===== config.mk =====
export PLATFORM = ihp-sg13g2
export DESIGN_NAME = delay_buf_arbiter_flat
export DESIGN_NICKNAME = d
export VERILOG_FILES = /design/src/rtl/delay_buf_arbiter_pkg.sv /design/src/rtl/delay_buf_arbiter_if.sv /design/src/rtl/delay_buf_arbiter_delay_line.sv /design/src/rtl/delay_buf_arbiter.sv /design/src/flat_wrapper.sv
export SDC_FILE = /design/constraint.sdc
export NUM_CORES = 1
export LEC_CHECK = 0
export BUFFER_PORTS_ARGS = -buffer_cell sg13g2_buf_4
export CORE_MARGIN = 20
export CORE_UTILIZATION = 35
export DETAILED_ROUTE_END_ITERATION = 7
export GPL_ROUTABILITY_DRIVEN = 0
export PLACE_DENSITY = 0.63
export SYNTH_ARGS = -nofsm -noshare
export SYNTH_HDL_FRONTEND = slang
export SYNTH_SLANG_ARGS = --single-unit

===== constraint.sdc =====
create_clock -name clk -period 1 [get_ports clk]
set_input_delay 0.2 -clock clk [delete_from_list [all_inputs] [get_ports clk]]
set_output_delay 0.2 -clock clk [all_outputs]
set_load 0.02 [all_outputs]

===== src/rtl/delay_buf_arbiter_pkg.sv =====
// ---------------------------------------------------------------------------
// FHE_ALU_PKG
// Purpose : shared constants for the delayed-buffer arbiter slice, plus a small
//           wrap-around increment helper used for round-robin and FIFO pointers.
// Ports   : none (package)
// ---------------------------------------------------------------------------
package FHE_ALU_PKG;

    localparam int FSIZE         = 16;
    localparam int BUF_NUM_REQ   = 4;
    localparam int BUF_CYCLES    = 2;
    localparam int BUF_OUT_DEPTH = 4;

    // Cyclic increment of an index in the range 0..n-1.
    function automatic int nextIndex(input int cur, input int n);
        return (cur + 1 >= n) ? 0 : cur + 1;
    endfunction

endpackage


===== src/rtl/delay_buf_arbiter_if.sv =====
// ---------------------------------------------------------------------------
// delay_buf_arbiter_if
// Purpose : bundles the requester side and the response side of the arbiter.
// Signals : en, req_valid[NUM_REQ], req_data[NUM_REQ][DATA_SIZE], req_ready[NUM_REQ],
//           resp_valid, resp_ready, resp_id, resp_data, credits, busy
// Modports: slave  - the arbiter itself
//           master - requesters/consumer driving it
// ---------------------------------------------------------------------------
interface delay_buf_arbiter_if
    import FHE_ALU_PKG::*;
#(
    parameter int NUM_REQ   = BUF_NUM_REQ,
    parameter int DATA_SIZE = FSIZE,
    parameter int OUT_DEPTH = BUF_OUT_DEPTH
) ();

    localparam int ID_W   = $clog2(NUM_REQ);
    localparam int CRED_W = $clog2(OUT_DEPTH + 1);

    logic                               en;
    logic [NUM_REQ-1:0]                 req_valid;
    logic [NUM_REQ-1:0][DATA_SIZE-1:0]  req_data;
    logic [NUM_REQ-1:0]                 req_ready;
    logic                               resp_valid;
    logic                               resp_ready;
    logic [ID_W-1:0]                    resp_id;
    logic [DATA_SIZE-1:0]               resp_data;
    logic [CRED_W-1:0]                  credits;
    logic                               busy;

    modport slave (
        input  en, req_valid, req_data, resp_ready,
        output req_ready, resp_valid, resp_id, resp_data, credits, busy
    );

    modport master (
        output en, req_valid, req_data, resp_ready,
        input  req_ready, resp_valid, resp_id, resp_data, credits, busy
    );

endinterface


===== src/rtl/delay_buf_arbiter_delay_line.sv =====
// ---------------------------------------------------------------------------
// tagged_delay_line
// Purpose : fixed-latency shift line carrying {valid, id, data}; every stage
//           advances every cycle, no stall.
// Ports   : clk, rstn       - clock, async active-low reset (valid bits only)
//           i_valid/i_id/i_data - stage-0 input
//           o_valid/o_id/o_data - last-stage output
//           o_anyValid      - any stage holds a valid item
// ---------------------------------------------------------------------------
module tagged_delay_line #(
    parameter int CYCLES = 2,
    parameter int ID_W   = 2,
    parameter int DATA_W = 16
) (
    input  logic              clk,
    input  logic              rstn,
    input  logic              i_valid,
    input  logic [ID_W-1:0]   i_id,
    input  logic [DATA_W-1:0] i_data,
    output logic              o_valid,
    output logic [ID_W-1:0]   o_id,
    output logic [DATA_W-1:0] o_data,
    output logic              o_anyValid
);

    logic [CYCLES-1:0]             r_valid;
    logic [CYCLES-1:0][ID_W-1:0]   r_id;
    logic [CYCLES-1:0][DATA_W-1:0] r_data;

    // Shift towards the MSB; the size cast drops the oldest stage, which
    // keeps the expression legal for CYCLES == 1.
    always_ff @(posedge clk or negedge rstn) begin
        if (!rstn) begin
            r_valid <= '0;
        end else begin
            r_valid <= CYCLES'({r_valid, i_valid});
        end
    end

    always_ff @(posedge clk) begin
        r_id   <= (CYCLES * ID_W)'({r_id, i_id});
        r_data <= (CYCLES * DATA_W)'({r_data, i_data});
    end

    assign o_valid    = r_valid[CYCLES-1];
    assign o_id       = r_id[CYCLES-1];
    assign o_data     = r_data[CYCLES-1];
    assign o_anyValid = |r_valid;

endmodule


===== src/rtl/delay_buf_arbiter.sv =====
// ---------------------------------------------------------------------------
// delay_buf_arbiter
// Purpose : round-robin arbiter over NUM_REQ requesters; the winner's {id, data}
//           passes through a CYCLES-deep delay line into a FWFT response queue.
//           Queue slots are reserved by credits at grant time so the queue can
//           never overflow and delay-line outputs are never dropped.
// Ports   : clk  - rising-edge clock
//           rstn - asynchronous active-low reset
//           bus  - delay_buf_arbiter_if.slave (request/response handshakes,
//                  credits, busy)
// ---------------------------------------------------------------------------
module delay_buf_arbiter
    import FHE_ALU_PKG::*;
#(
    parameter int DATA_SIZE = FSIZE,
    parameter int NUM_REQ   = BUF_NUM_REQ,
    parameter int CYCLES    = BUF_CYCLES,
    parameter int OUT_DEPTH = BUF_OUT_DEPTH
) (
    input logic                clk,
    input logic                rstn,
    delay_buf_arbiter_if.slave bus
);

    localparam int ID_W   = $clog2(NUM_REQ);
    localparam int CRED_W = $clog2(OUT_DEPTH + 1);
    localparam int PTR_W  = (OUT_DEPTH > 1) ? $clog2(OUT_DEPTH) : 1;

    logic [ID_W-1:0]      r_rrPtr;
    logic [CRED_W-1:0]    r_credits;
    logic                 w_found;
    logic                 w_issue;
    logic                 w_pop;
    logic [ID_W-1:0]      w_grantIdx;
    logic [NUM_REQ-1:0]   w_grant;

    logic                 w_dlValid;
    logic                 w_dlAny;
    logic [ID_W-1:0]      w_dlId;
    logic [DATA_SIZE-1:0] w_dlData;

    logic [ID_W-1:0]      r_qId   [OUT_DEPTH];
    logic [DATA_SIZE-1:0] r_qData [OUT_DEPTH];
    logic [PTR_W-1:0]     r_rdPtr;
    logic [PTR_W-1:0]     r_wrPtr;
    logic [CRED_W-1:0]    r_count;

    // Cyclic search starting at the round-robin pointer. The grant is also
    // gated by rstn so req_ready stays low while reset is held.
    always_comb begin
        int idx;
        idx        = 0;
        w_found    = 1'b0;
        w_grantIdx = '0;
        for (int k = 0; k < NUM_REQ; k++) begin
            idx = int'(r_rrPtr) + k;
            if (idx >= NUM_REQ) begin
                idx = idx - NUM_REQ;
            end
            if (!w_found && bus.req_valid[ID_W'(idx)]) begin
                w_found    = 1'b1;
                w_grantIdx = ID_W'(idx);
            end
        end
        w_issue = rstn && bus.en && (r_credits != '0) && w_found;
        w_grant = '0;
        if (w_issue) begin
            w_grant[w_grantIdx] = 1'b1;
        end
    end

    assign w_pop = (r_count != '0) && bus.resp_ready;

    // Credits track reserved slots: a grant reserves one, a pop returns one.
    always_ff @(posedge clk or negedge rstn) begin
        if (!rstn) begin
            r_rrPtr   <= '0;
            r_credits <= CRED_W'(OUT_DEPTH);
        end else begin
            if (w_issue) begin
                r_rrPtr <= ID_W'(nextIndex(int'(w_grantIdx), NUM_REQ));
            end
            if (w_issue && !w_pop) begin
                r_credits <= r_credits - CRED_W'(1);
            end else if (!w_issue && w_pop) begin
                r_credits <= r_credits + CRED_W'(1);
            end
        end
    end

    tagged_delay_line #(
        .CYCLES (CYCLES),
        .ID_W   (ID_W),
        .DATA_W (DATA_SIZE)
    ) u_delayLine (
        .clk        (clk),
        .rstn       (rstn),
        .i_valid    (w_issue),
        .i_id       (w_grantIdx),
        .i_data     (bus.req_data[w_grantIdx]),
        .o_valid    (w_dlValid),
        .o_id       (w_dlId),
        .o_data     (w_dlData),
        .o_anyValid (w_dlAny)
    );

    // The delay-line output is pushed unconditionally: its slot was already
    // reserved by the credit taken at grant time.
    always_ff @(posedge clk or negedge rstn) begin
        if (!rstn) begin
            r_rdPtr <= '0;
            r_wrPtr <= '0;
            r_count <= '0;
        end else begin
            if (w_dlValid) begin
                r_wrPtr <= PTR_W'(nextIndex(int'(r_wrPtr), OUT_DEPTH));
            end
            if (w_pop) begin
                r_rdPtr <= PTR_W'(nextIndex(int'(r_rdPtr), OUT_DEPTH));
            end
            if (w_dlValid && !w_pop) begin
                r_count <= r_count + CRED_W'(1);
            end else if (!w_dlValid && w_pop) begin
                r_count <= r_count - CRED_W'(1);
            end
        end
    end

    always_ff @(posedge clk) begin
        if (w_dlValid) begin
            r_qId[r_wrPtr]   <= w_dlId;
            r_qData[r_wrPtr] <= w_dlData;
        end
    end

    assign bus.req_ready  = w_grant;
    assign bus.resp_valid = (r_count != '0);
    assign bus.resp_id    = r_qId[r_rdPtr];
    assign bus.resp_data  = r_qData[r_rdPtr];
    assign bus.credits    = r_credits;
    assign bus.busy       = w_dlAny || (r_count != '0);

endmodule

===== src/flat_wrapper.sv =====
// flat-port wrapper written by rule: the top's interface ports become plain ports
module delay_buf_arbiter_flat import FHE_ALU_PKG::*;
#(
    parameter int DATA_SIZE = FSIZE,
    parameter int NUM_REQ   = BUF_NUM_REQ,
    parameter int CYCLES    = BUF_CYCLES,
    parameter int OUT_DEPTH = BUF_OUT_DEPTH
)
  (clk, rstn, bus_en, bus_req_valid, bus_req_data, bus_resp_ready, bus_req_ready, bus_resp_valid, bus_resp_id, bus_resp_data, bus_credits, bus_busy);
  delay_buf_arbiter_if #(.NUM_REQ(NUM_REQ), .DATA_SIZE(DATA_SIZE), .OUT_DEPTH(OUT_DEPTH)) bus_i ();
  input logic clk;
  input logic rstn;
  input wire logic [$bits(bus_i.en)-1:0] bus_en;
  input wire logic [$bits(bus_i.req_valid)-1:0] bus_req_valid;
  input wire logic [$bits(bus_i.req_data)-1:0] bus_req_data;
  input wire logic [$bits(bus_i.resp_ready)-1:0] bus_resp_ready;
  output wire logic [$bits(bus_i.req_ready)-1:0] bus_req_ready;
  output wire logic [$bits(bus_i.resp_valid)-1:0] bus_resp_valid;
  output wire logic [$bits(bus_i.resp_id)-1:0] bus_resp_id;
  output wire logic [$bits(bus_i.resp_data)-1:0] bus_resp_data;
  output wire logic [$bits(bus_i.credits)-1:0] bus_credits;
  output wire logic [$bits(bus_i.busy)-1:0] bus_busy;
  assign bus_i.en = bus_en;
  assign bus_i.req_valid = bus_req_valid;
  assign bus_i.req_data = bus_req_data;
  assign bus_i.resp_ready = bus_resp_ready;
  assign bus_req_ready = bus_i.req_ready;
  assign bus_resp_valid = bus_i.resp_valid;
  assign bus_resp_id = bus_i.resp_id;
  assign bus_resp_data = bus_i.resp_data;
  assign bus_credits = bus_i.credits;
  assign bus_busy = bus_i.busy;
  delay_buf_arbiter #(.DATA_SIZE(DATA_SIZE), .NUM_REQ(NUM_REQ), .CYCLES(CYCLES), .OUT_DEPTH(OUT_DEPTH)) u_core (.clk(clk), .rstn(rstn), .bus(bus_i));
endmodule

===== ihp-sg13g2_excerpts/config.mk =====
# Excerpt of ihp-sg13g2/config.mk
# The design's config.mk overrides what is set with ?=.
export DONT_USE_CELLS += \
sg13g2_lgcp_1 \
sg13g2_sighold \
sg13g2_slgcp_1 \
sg13g2_dfrbp_2
export IO_PLACER_V ?= Metal2
export IO_PLACER_H ?= Metal3
export CORE_MARGIN ?= 17.5
export PLACE_DENSITY ?= 0.65
export MIN_ROUTING_LAYER    ?= Metal2
export MAX_ROUTING_LAYER    ?= Metal5

===== ihp-sg13g2_excerpts/tech.lef =====
# Excerpt of ihp-sg13g2/lef/sg13g2_tech.lef
LAYER Metal2
  TYPE ROUTING ;
  DIRECTION VERTICAL ;
  PITCH 0.48 ;
  WIDTH 0.20 ;
END Metal2
LAYER Metal3
  TYPE ROUTING ;
  DIRECTION HORIZONTAL ;
  PITCH 0.42 ;
  WIDTH 0.20 ;
END Metal3
LAYER Metal4
  TYPE ROUTING ;
  DIRECTION VERTICAL ;
  PITCH 0.48 ;
  WIDTH 0.20 ;
END Metal4
LAYER Metal5
  TYPE ROUTING ;
  DIRECTION HORIZONTAL ;
  PITCH 0.42 ;
  WIDTH 0.20 ;
END Metal5
# Excerpt of ihp-sg13g2/lef/sg13g2_stdcell.lef
SITE CoreSite
  CLASS CORE ;
  SIZE 0.48 BY 3.78 ;
END CoreSite

===== ihp-sg13g2_excerpts/setRC.tcl =====
# Excerpt of ihp-sg13g2/setRC.tcl
# Resistance in kohm and capacitance in pF, per um of wire. Final timing uses extracted values instead.
set_layer_rc -layer Metal2 -resistance 2.53519E-03 -capacitance 1.69121E-04
set_layer_rc -layer Metal3 -resistance 1.54329E-03 -capacitance 1.82832E-04
set_layer_rc -layer Metal4 -resistance 6.31424E-04 -capacitance 1.66454E-04
set_layer_rc -layer Metal5 -resistance 6.84051E-04 -capacitance 8.57431E-05
set_wire_rc -signal -resistance 2.07259E-03 -capacitance 1.73072E-04
set_wire_rc -clock -resistance 2.48603E-03 -capacitance 1.44812E-04

===== ihp-sg13g2_excerpts/cells.lib =====
/* Parts of the Liberty data used for synthesis and timing (excerpt, values as in the source).
   Cells: for some kinds of gate, the type with the most total area after synthesis. Some cells of
   the worst setup path after layout are included. Delay tables are given for some arcs of that
   path, cut to the rows and columns near its slews and loads. Of an arc's conditions, only those
   that set its delay on the path are kept. Further tables are examples, with their first few index
   points only. Other cells, attributes and tables are omitted. */
/* ihp-sg13g2/lib/sg13g2_stdcell_typ_1p20V_25C.lib */
library (sg13g2_stdcell_typ_1p20V_25C) {
  delay_model : table_lookup;
  capacitive_load_unit (1,pf);
  leakage_power_unit : "1pW";
  time_unit : "1ns";
  voltage_unit : "1V";
  nom_temperature : 25;
  nom_voltage : 1.2;
  operating_conditions (sg13g2_stdcell_typ_1p20V_25C) {
    process : 1;
    temperature : 25;
    voltage : 1.2;
  }
  lu_table_template (TIMING_DELAY_7x7ds1) {
    variable_1 : input_net_transition;
    variable_2 : total_output_net_capacitance;
  }
  power_lut_template (passive_POWER_7x1ds1) {
    variable_1 : input_transition_time;
  }
  cell (sg13g2_a221oi_1) {
    area : 14.5152;
    pin (Y) {
      direction : "output";
      function : "!((A1*A2)+(B1*B2)+C1)";
      timing () {
        related_pin : "A1";
        timing_sense : negative_unate;
        timing_type : combinational;
        when : "(A2 * B1 * !B2 * !C1)";
        cell_rise (TIMING_DELAY_7x7ds1) {
          index_1 ("0.0186, 0.0966");
          index_2 ("0.001, 0.0234, 0.039");
          values ( \
            "0.10679, 0.30735, 0.444921", \
            "0.135137, 0.3378, 0.475713" \
          );
        }
      }
    }
    pin (A1) {
      direction : "input";
      capacitance : 0.00296655;
    }
    pin (A2) {
      direction : "input";
      capacitance : 0.00300247;
    }
    pin (B1) {
      direction : "input";
      capacitance : 0.00292453;
    }
    pin (B2) {
      direction : "input";
      capacitance : 0.00302059;
    }
    pin (C1) {
      direction : "input";
      capacitance : 0.0028559;
    }
  }
  cell (sg13g2_buf_2) {
    area : 9.072;
    pin (X) {
      direction : "output";
      function : "A";
      timing () {
        related_pin : "A";
        timing_sense : positive_unate;
        timing_type : combinational;
        cell_rise (TIMING_DELAY_7x7ds1) {
          index_1 ("0.0966, 0.174");
          index_2 ("0.001, 0.0468");
          values ( \
            "0.0935084, 0.164723", \
            "0.117733, 0.190429" \
          );
        }
      }
    }
    pin (A) {
      direction : "input";
      capacitance : 0.00261926;
    }
  }
  cell (sg13g2_buf_4) {
    area : 14.5152;
    pin (X) {
      direction : "output";
      function : "A";
      timing () {
        related_pin : "A";
        timing_sense : positive_unate;
        timing_type : combinational;
        cell_rise (TIMING_DELAY_7x7ds1) {
          index_1 ("0.0186, 0.0966");
          index_2 ("0.001, 0.0936");
          values ( \
            "0.0708627, 0.146472", \
            "0.112562, 0.189354" \
          );
        }
      }
    }
    pin (A) {
      direction : "input";
      capacitance : 0.00370215;
    }
  }
  cell (sg13g2_dfrbpq_1) {
    area : 48.9888;
    cell_leakage_power : 510.516;
    pin (Q) {
      direction : "output";
      function : "IQ";
    }
    pin (CLK) {
      direction : "input";
      capacitance : 0.00276968;
      internal_power () {
        rise_power (passive_POWER_7x1ds1) {
          index_1 ("0.0186, 0.0966");
          values ( \
            "0.0110468, 0.0106605" \
          );
        }
      }
    }
    pin (D) {
      direction : "input";
      capacitance : 0.00141962;
    }
    pin (RESET_B) {
      direction : "input";
      capacitance : 0.00508666;
    }
    ff (IQ,IQN) {
      clear : "RESET_B'";
      clocked_on : "CLK";
      next_state : "D";
    }
  }
  cell (sg13g2_dfrbpq_2) {
    area : 50.8032;
    pin (Q) {
      direction : "output";
      function : "IQ";
      timing () {
        related_pin : "CLK";
        timing_sense : non_unate;
        timing_type : rising_edge;
        cell_rise (TIMING_DELAY_7x7ds1) {
          index_1 ("0.0186, 0.0966");
          index_2 ("0.001, 0.0468");
          values ( \
            "0.167479, 0.239245", \
            "0.205028, 0.276785" \
          );
        }
      }
    }
    pin (CLK) {
      direction : "input";
      capacitance : 0.00277906;
    }
    pin (D) {
      direction : "input";
      capacitance : 0.00142328;
    }
    pin (RESET_B) {
      direction : "input";
      capacitance : 0.00513072;
    }
    ff (IQ,IQN) {
      clear : "RESET_B'";
      clocked_on : "CLK";
      next_state : "D";
    }
  }
  cell (sg13g2_mux2_1) {
    area : 18.144;
    cell_leakage_power : 246.339;
    pin (X) {
      direction : "output";
      function : "(!S*A0)+(S*A1)";
      timing () {
        related_pin : "S";
        timing_sense : negative_unate;
        timing_type : combinational;
        when : "(A0 * !A1)";
        cell_fall (TIMING_DELAY_7x7ds1) {
          index_1 ("0.0186, 0.0966");
          index_2 ("0.001, 0.0234");
          values ( \
            "0.138607, 0.204684", \
            "0.171992, 0.237997" \
          );
        }
      }
    }
    pin (A0) {
      direction : "input";
      capacitance : 0.00278055;
    }
    pin (A1) {
      direction : "input";
      capacitance : 0.00288461;
    }
    pin (S) {
      direction : "input";
      capacitance : 0.00505031;
    }
  }
  cell (sg13g2_nand2_2) {
    area : 10.8864;
    pin (Y) {
      direction : "output";
      function : "!(A*B)";
      timing () {
        related_pin : "A";
        timing_sense : negative_unate;
        timing_type : combinational;
        cell_fall (TIMING_DELAY_7x7ds1) {
          index_1 ("0.0186, 0.0966, 0.174");
          index_2 ("0.001, 0.0468");
          values ( \
            "0.027759, 0.128487", \
            "0.0486642, 0.169885", \
            "0.0604594, 0.205843" \
          );
        }
      }
    }
    pin (A) {
      direction : "input";
      capacitance : 0.00559162;
    }
    pin (B) {
      direction : "input";
      capacitance : 0.00571313;
    }
  }
  cell (sg13g2_nor3_2) {
    area : 16.3296;
    pin (Y) {
      direction : "output";
      function : "!(A+B+C)";
      timing () {
        related_pin : "C";
        timing_sense : negative_unate;
        timing_type : combinational;
        cell_rise (TIMING_DELAY_7x7ds1) {
          index_1 ("0.0186, 0.0966");
          index_2 ("0.001, 0.0468, 0.078");
          values ( \
            "0.0462979, 0.253526, 0.390759", \
            "0.0695274, 0.282839, 0.420789" \
          );
        }
      }
    }
    pin (A) {
      direction : "input";
      capacitance : 0.00575969;
    }
    pin (B) {
      direction : "input";
      capacitance : 0.0057518;
    }
    pin (C) {
      direction : "input";
      capacitance : 0.00557185;
    }
  }
  cell (sg13g2_xnor2_1) {
    area : 14.5152;
    cell_leakage_power : 194.767;
    pin (Y) {
      direction : "output";
      function : "!(A^B)";
    }
    pin (A) {
      direction : "input";
      capacitance : 0.00562179;
    }
    pin (B) {
      direction : "input";
      capacitance : 0.00508831;
    }
  }
}

== Yosys cells after proc, flatten, opt, wreduce, memory -nomap -nowiden ==
Memories as Yosys holds them, arrays and structs flattened.
Index checks and enable logic that the tools add are counted.
Widths: inputs -> output; s select.

* Div/mod/pow operators: 0
* Equality and inequality tests: 0
* Reductions and logical operators: 24
* Bitwise logic cells: 0
* Multiplexer cells: 38
* Shift-type cells: 0
* Add/subtract/negate cells: 14
* Magnitude comparators: 13
* Multiply operators: 0

{| class="wikitable"
|+ Operator list
! cell !! count
|-
| $bmux 16 s2 || 1
|-
| $mux 2 || 11
|-
| $ge 3x3->1 const B || 6
|-
| $lt 2x4->1 const B || 4
|-
| $mux 16 || 1
|-
| $mux 1 || 15
|-
| $add 2x1->3 const B || 4
|-
| $logic_and 1x1->1 || 12
|-
| $mux 3 || 4
|-
| $bmux 1 s2 || 4
|-
| $sub 2x1->2 const B || 4
|-
| $add 2x2->3 const B || 2
|-
| $add 3x1->3 const B || 2
|-
| $logic_not 1->1 || 6
|-
| $reduce_bool 3->1 || 2
|-
| $sub 3x1->3 const B || 2
|-
| $mux 4 || 1
|-
| $reduce_bool 2->1 || 2
|-
| $ge 2x3->1 const B || 1
|-
| $lt 2x3->1 const B || 1
|-
| $demux 1 s2 || 1
|-
| $ge 2x1->1 const B || 1
|-
| $reduce_or 2->1 || 1
|-
| $logic_or 1x1->1 || 1
|}

* Memories: 2
* Bits in latches: 0
* Bits in registers: 50
* ROM bits: 0
* Word-level logic and storage cells: 101
* Input bits: 72
* Memory bits (writable): 72

{| class="wikitable"
|+ Memory list
! name !! depth !! bits a word !! rd ports !! clocked after memory_dff !! write ports !! line !! source
|-
| u_core.r_qData || 4 || 16 || 1 || 0 || 1 || delay_buf_arbiter.sv:43 || <nowiki>logic [DATA_SIZE-1:0] r_qData [OUT_DEPTH];</nowiki>
|-
| u_core.r_qId || 4 || 2 || 1 || 0 || 1 || delay_buf_arbiter.sv:42 || <nowiki>logic [ID_W-1:0] r_qId [OUT_DEPTH];</nowiki>
|}

== Logic depth before layout (Yosys ltp) ==
* Depth in word-level cells: 20
* Gate-level depth with buffers: 8
* Mapped depth without buffers: 7

== By module ==
A second synthesis with hierarchy kept.

* Cell total of the unflattened synthesis: 339
* Area total of the unflattened synthesis: 9690.6 sq um

{| class="wikitable"
|+ By module, submodules not included
! module !! cells each !! times used !! area each (sq um) !! sequential area each (sq um)
|-
| delay_buf_arbiter || 281 || 1 || 7682.1 || 4115.1
|-
| tagged_delay_line || 58 || 1 || 2008.5 || 1861.6
|}

== Worst setup path after synthesis ==
Ideal clock, no wire load.

* Path kind: reg2out
* From: register u_core.r_rrPtr[1]
* To: output bus_req_ready[3]
* Buffers on the path: 2
* Data arrival time: 1.065 ns
* Required time: 0.800 ns
* Path slack: -0.265 ns
* Cell stages (with the launch flop): 7
* Path through: dfrbpq_1 -> mux2_1 -> a221oi_1 -> buf_2 -> buf_8 -> nand2_1 -> nor3_1

* Cells in the longest elaborated chain, start to end: 20

{| class="wikitable"
|+ RTL lines
! element !! line !! source
|-
| from (decl) || delay_buf_arbiter.sv:29 || <nowiki>logic [ID_W-1:0] r_rrPtr;</nowiki>
|-
| from (signal assigned) || delay_buf_arbiter.sv:81 || <nowiki>r_rrPtr <= ID_W'(nextIndex(int'(w_grantIdx), NUM_REQ));</nowiki>
|-
| parallel branches: the longest is 19 deep, another holds $add 2x1->3 || n/a ||
|-
| $mux 4 * || delay_buf_arbiter.sv:67 || <nowiki>if (w_issue) begin</nowiki>
|-
| to (decl) || flat_wrapper.sv:17 || <nowiki>output wire logic [$bits(bus_i.req_ready)-1:0] bus_req_ready;</nowiki>
|}

Mark *: on every way between the ends. The select of a mux whose other input is x is not followed.

== Worst setup path in the final report ==
Ends and elaborated chain as after synthesis.

== The excerpt's cells in the synthesized netlist ==
{| class="wikitable"
|+ Instances and area
! library cell !! count !! area of all instances (sq um)
|-
| dfrbpq_1 || 122 || 5976.6
|-
| mux2_1 || 74 || 1342.7
|-
| xnor2_1 || 10 || 145.2
|-
| buf_4 || 7 || 101.6
|-
| buf_2 || 10 || 90.7
|-
| a221oi_1 || 2 || 29.0
|-
| nand2_2 || 1 || 10.9
|-
| other types (22) || 93 || 1848.8
|-
| total || 319 || 9545.5
|}

== Worst setup path after layout, arc by arc ==
Extracted parasitics: loads include the wires, and delays are computed at the effective capacitance, not at the whole load.

* Path kind: reg2out
* Launch clock arrival: 0.3634 ns

{| class="wikitable"
|+ Arc by arc
! library cell !! arc !! transitions !! wire delay to the input (ns) !! input slew (ns) !! fanout !! load (pF) !! arc delay (ns) !! arrival at the output (ns)
|-
| dfrbpq_2 || CLK->Q || rise->rise || 0.0000 || 0.0220 || 3 || 0.0182 || 0.1959 || 0.5593
|-
| mux2_1 || S->X || rise->fall || 0.0004 || 0.0495 || 1 || 0.0052 || 0.1642 || 0.7240
|-
| a221oi_1 || A1->Y || fall->rise || 0.0000 || 0.0404 || 2 || 0.0067 || 0.1662 || 0.8902
|-
| buf_2 || A->X || rise->rise || 0.0000 || 0.1491 || 2 || 0.0166 || 0.1345 || 1.0248
|-
| nand2_2 || A->Y || rise->fall || 0.0002 || 0.0483 || 2 || 0.0134 || 0.0650 || 1.0900
|-
| nor3_2 || C->Y || fall->rise || 0.0001 || 0.0544 || 1 || 0.0055 || 0.0778 || 1.1679
|-
| buf_4 || A->X || rise->rise || 0.0000 || 0.0749 || 1 || 0.0262 || 0.1215 || 1.2894
|}

* Data arrival time: 1.2900 ns
* Required time: 0.8000 ns
* Path slack: -0.4900 ns

==> metrics.md <==
| Metric | Value |
|---|---|
| Post-Layout Cell Count | 625 |
| Critical path endpoint category | output pin |
| Failing checks | fanout limit, setup timing |
| Worst setup SP type | flop |
| Num Clock Sinks | 122 |
| Slew Limit Fails | 0 |
| Status | finished with violations |
| Largest net degree at the start of global routing | 17 |
| Internal power | 18.6 mW |
| Sw Ratio | 0.211 |
| Clock buffer depth | 3 |
| F_max | 671 MHz |
| Tot GR Track Use | 0.0571 |
| WL/cell | 27.9 µm |
| Routed vias/inst | 5.19 |
| TNS Setup | -11920 ps |
| Root buffer cell | buf_8 |
| Core ar. | 26100 µm² |
| First-pass GRT wire length | 26.7 mm |
| Comb power frac | 0.269 |
| Area grow syn2layout | 48.1% |
| Drt total wl | 17.4 mm |
| Clk slew on worst S/H paths | 20 ps |
| Worst Skew | 7.04 ps |
| Diode count | 0 |
| Die Wd | 205 µm |
| FP Rows | 42 |
| Final setup fails | 42 |
| Pre-CTS WS | -197 ps |
| Die Area | 42100 µm² |
| RSZ-0062 raised after global routing | true |
| TritonCTS clock tree | built |
| Seq cells post-synth | 122 |
| Design Power | 23.6 mW |
| Flop pwr share | 0.451 |
| Starting Density | 0.365 |
| Worst setup margin | -490 ps |
| # hold bufs at CTS | 0 |
| Lkg Pwr | 887 nW |
| Starting DRT DRC Count | 100 |
| Vias in the first global route | 3682 |
| Syn Inst Count | 319 |
| WL Metal4 | 48 µm |
| Wire length on Metal2 | 10.1 mm |
| Share of layout cells above drive strength 1 | 0.328 |
| Grt total ovfl | 0 |
| YS warnings | 1 |
| DR pass1 iterations | 4 |
| Clock Latency Late Sink | 370 ps |
| Endpoints failing hold | 0 |
| Worst-path fanout max | 3 |
| Num CTS Buffers | 49 |
| Die height | 205 µm |
| Power per cell area | 1670 nW/µm² |
| WL Metal3 | 7.30 mm |
| Yosys cell types | 29 |
| Max cap viols | 0 |
| Initial antenna violation count | 0 |
| Drt drc | 0 |
| Worst Path Arrival | 1290 ps |
| Placed instance count | 552 |
| Worst IR Drop VDD | 14300 µV |
| Antenna Violating Nets Remaining | 0 |
| Slew @ Worst Pin | 222 ps |
| Pins over their fanout limit | 1 |
| Fillers | 1330 |
| Slew margin rel. | 0.911 |
| H-tree levels | 5 |
| Worst Setup Path Type | flop to output pin |
| Tap cell count | 0 |
| Critical path required time | 800 ps |
| I/O Buffers | 98 |
| Detailed Place HPWL | 12.8 mm |
| Tmin final | 1490 ps |
| Sequential fraction of the synthesis area | 0.626 |
| Via count | 3244 |
| Tcrit/Tclk final | 1.49 |
| Switching Power | 4.97 mW |
| Post-synthesis cell area | 9550 µm² |
| IO Pins | 99 |
| Syn avg cell area | 29.9 µm² |
| Nets | 692 |
| Power share of the clock group | 0.280 |
| Worst Hold Class | input pin to flop |
==> worst max-delay path, stage by stage, from the launching register on <==
cell and delay, ps:
dfrbpq_2 200, mux2_1 160, a221oi_1 170, buf_2 130
nand2_2 70, nor3_2 80, buf_4 120
==> power by group through the flow <==
stage / logic [mW] / registers, mW / clock network, mW
floorplan: 3.81 / 10.3 / 0
global placement: 5.74 / 10.6 / 0
detailed placement: 5.83 / 10.7 / 0
CTS: 6.12 / 10.7 / 6.71
global route: 6.82 / 10.9 / 6.96
finish: 6.36 / 10.6 / 6.61
==> registers in the layout, summed over array words and instances, names as in the netlist <==
register                    count
u_core.u_delayLine.r_data      16
u_core.r_rdPtr                  2
u_core.r_qData                 64
u_core.bus.credits              3
u_core.r_wrPtr                  2
u_core.r_count                  3
u_core.u_delayLine.o_id         2
u_core.r_rrPtr                  2
u_core.u_delayLine.o_data      16
u_core.r_qId                    8
u_core.u_delayLine.r_valid      2
u_core.u_delayLine.r_id         2
==> cells in the final DEF, fill, tap and decap left out, types with 8 or more instances in the layout <==
cell type | netlist | final
tiehi | 1 | 108
buf_8 | 2 | 48
inv_1 | 5 | 11
buf_4 | 7 | 100
mux4_1 | 34 | 34
buf_1 | 3 | 33
buf_2 | 10 | 11
dfrbpq_2 | 0 | 8
mux2_1 | 74 | 74
buf_16 | 0 | 23
xnor2_1 | 10 | 10
dfrbpq_1 | 122 | 114
==> cells in the mapped netlist (all sizes together) <==
library cell  instances  area share
a221oi                2      0.0030
nand3b                4      0.0053
mux4                 34        0.14
a21oi                 5      0.0048
dfrbpq              122        0.63
a21o                  1      0.0013
and2                  3      0.0029
a22oi                 1      0.0011
tiehi                 1     0.00076
nor3                  3      0.0029
mux2                 74        0.14
inv                   6      0.0040
xnor2                10       0.015
nor4                  1      0.0011
nor2                 10      0.0080
buf                  22       0.027
o21ai                 2      0.0019
nand2b                3      0.0029
xor2                  2      0.0030
nand2                 8      0.0065
nand3                 2      0.0019
nor2b                 1     0.00095
or3                   2      0.0027
==> final timing paths <==
check | end | slack [ps] | from | cells past startpoint
setup / recovery | bus_req_ready[3] | -490 | u_core.r_rrPtr[1]$_DFFE_PN0P_ | 6
hold / removal | u_core.r_rdPtr[0]$_DFFE_PN0P_ | 50 | bus_resp_ready | 3
setup reg to reg | u_core.u_delayLine.r_data[10]$_DFF_P_ | -310 | u_core.r_rrPtr[1]$_DFFE_PN0P_ | 10
hold reg to reg | u_core.u_delayLine.o_id[1]$_DFF_P_ | 190 | u_core.u_delayLine.r_id[1]$_DFF_P_ | 0
max in group asynchronous | u_core.r_wrPtr[1]$_DFFE_PN0P_ | 470 | rstn | 3
min in group asynchronous | u_core.r_rrPtr[1]$_DFFE_PN0P_ | 240 | rstn | 2
==> routing by layer <==
metal	part of all wire	up-vias	track usage
Metal3	0.42	9	0.0896
Metal1	-	1810	-
Metal2	0.58	1425	0.145
Metal5	0	-	0
Metal4	0.0028	0	0
==> stage by stage <==
stage | instance area, µm² | hold slack, ps | utilization
5_1_grt | 14100 | 50.3 | 0.541
3_5_place_dp | 12100 | 185 | 0.462
2_1_floorplan | 10400 | 184 | -
3_3_place_gp | 12100 | 185 | 0.462
6_report | 14100 | 52.0 | 0.541
4_1_cts | 13800 | 61.7 | 0.529
==> final cells by class <==
class | count | area (µm²) | share of cell area
Sequential cell | 122 | 5990 | 0.424
Clock inverter | 6 | 32.7 | 0.00231
Tie cell | 108 | 784 | 0.0554
Multi-Input combinational cell | 168 | 3330 | 0.235
Timing Repair Buffer | 165 | 2450 | 0.174
Clock buffer | 50 | 1510 | 0.107
Inverter | 6 | 38.1 | 0.00270
==> kinds of logic (layout without fill, tap and decap cells) <==
family          count (synthesis)  after routing  synth area share
compound gates                 11             11            0.0122
xor+xnor                       12             12            0.0182
buf+inv                        28            227            0.0314
flops                         122            122             0.626
mux                           108            108             0.276
other cells                     1            108          0.000760
simple gates                   37             37            0.0350
==> repair_timing <==
| action | CTS | global route |
|---|---|---|
| gates resized for setup | 21 | 35 |
| pin swaps | 10 | 12 |
| setup endpoints to repair | 44 | 71 |
| setup buffers | 7 | 15 |
No activity file was read; power rests on OpenSTA's default activity.
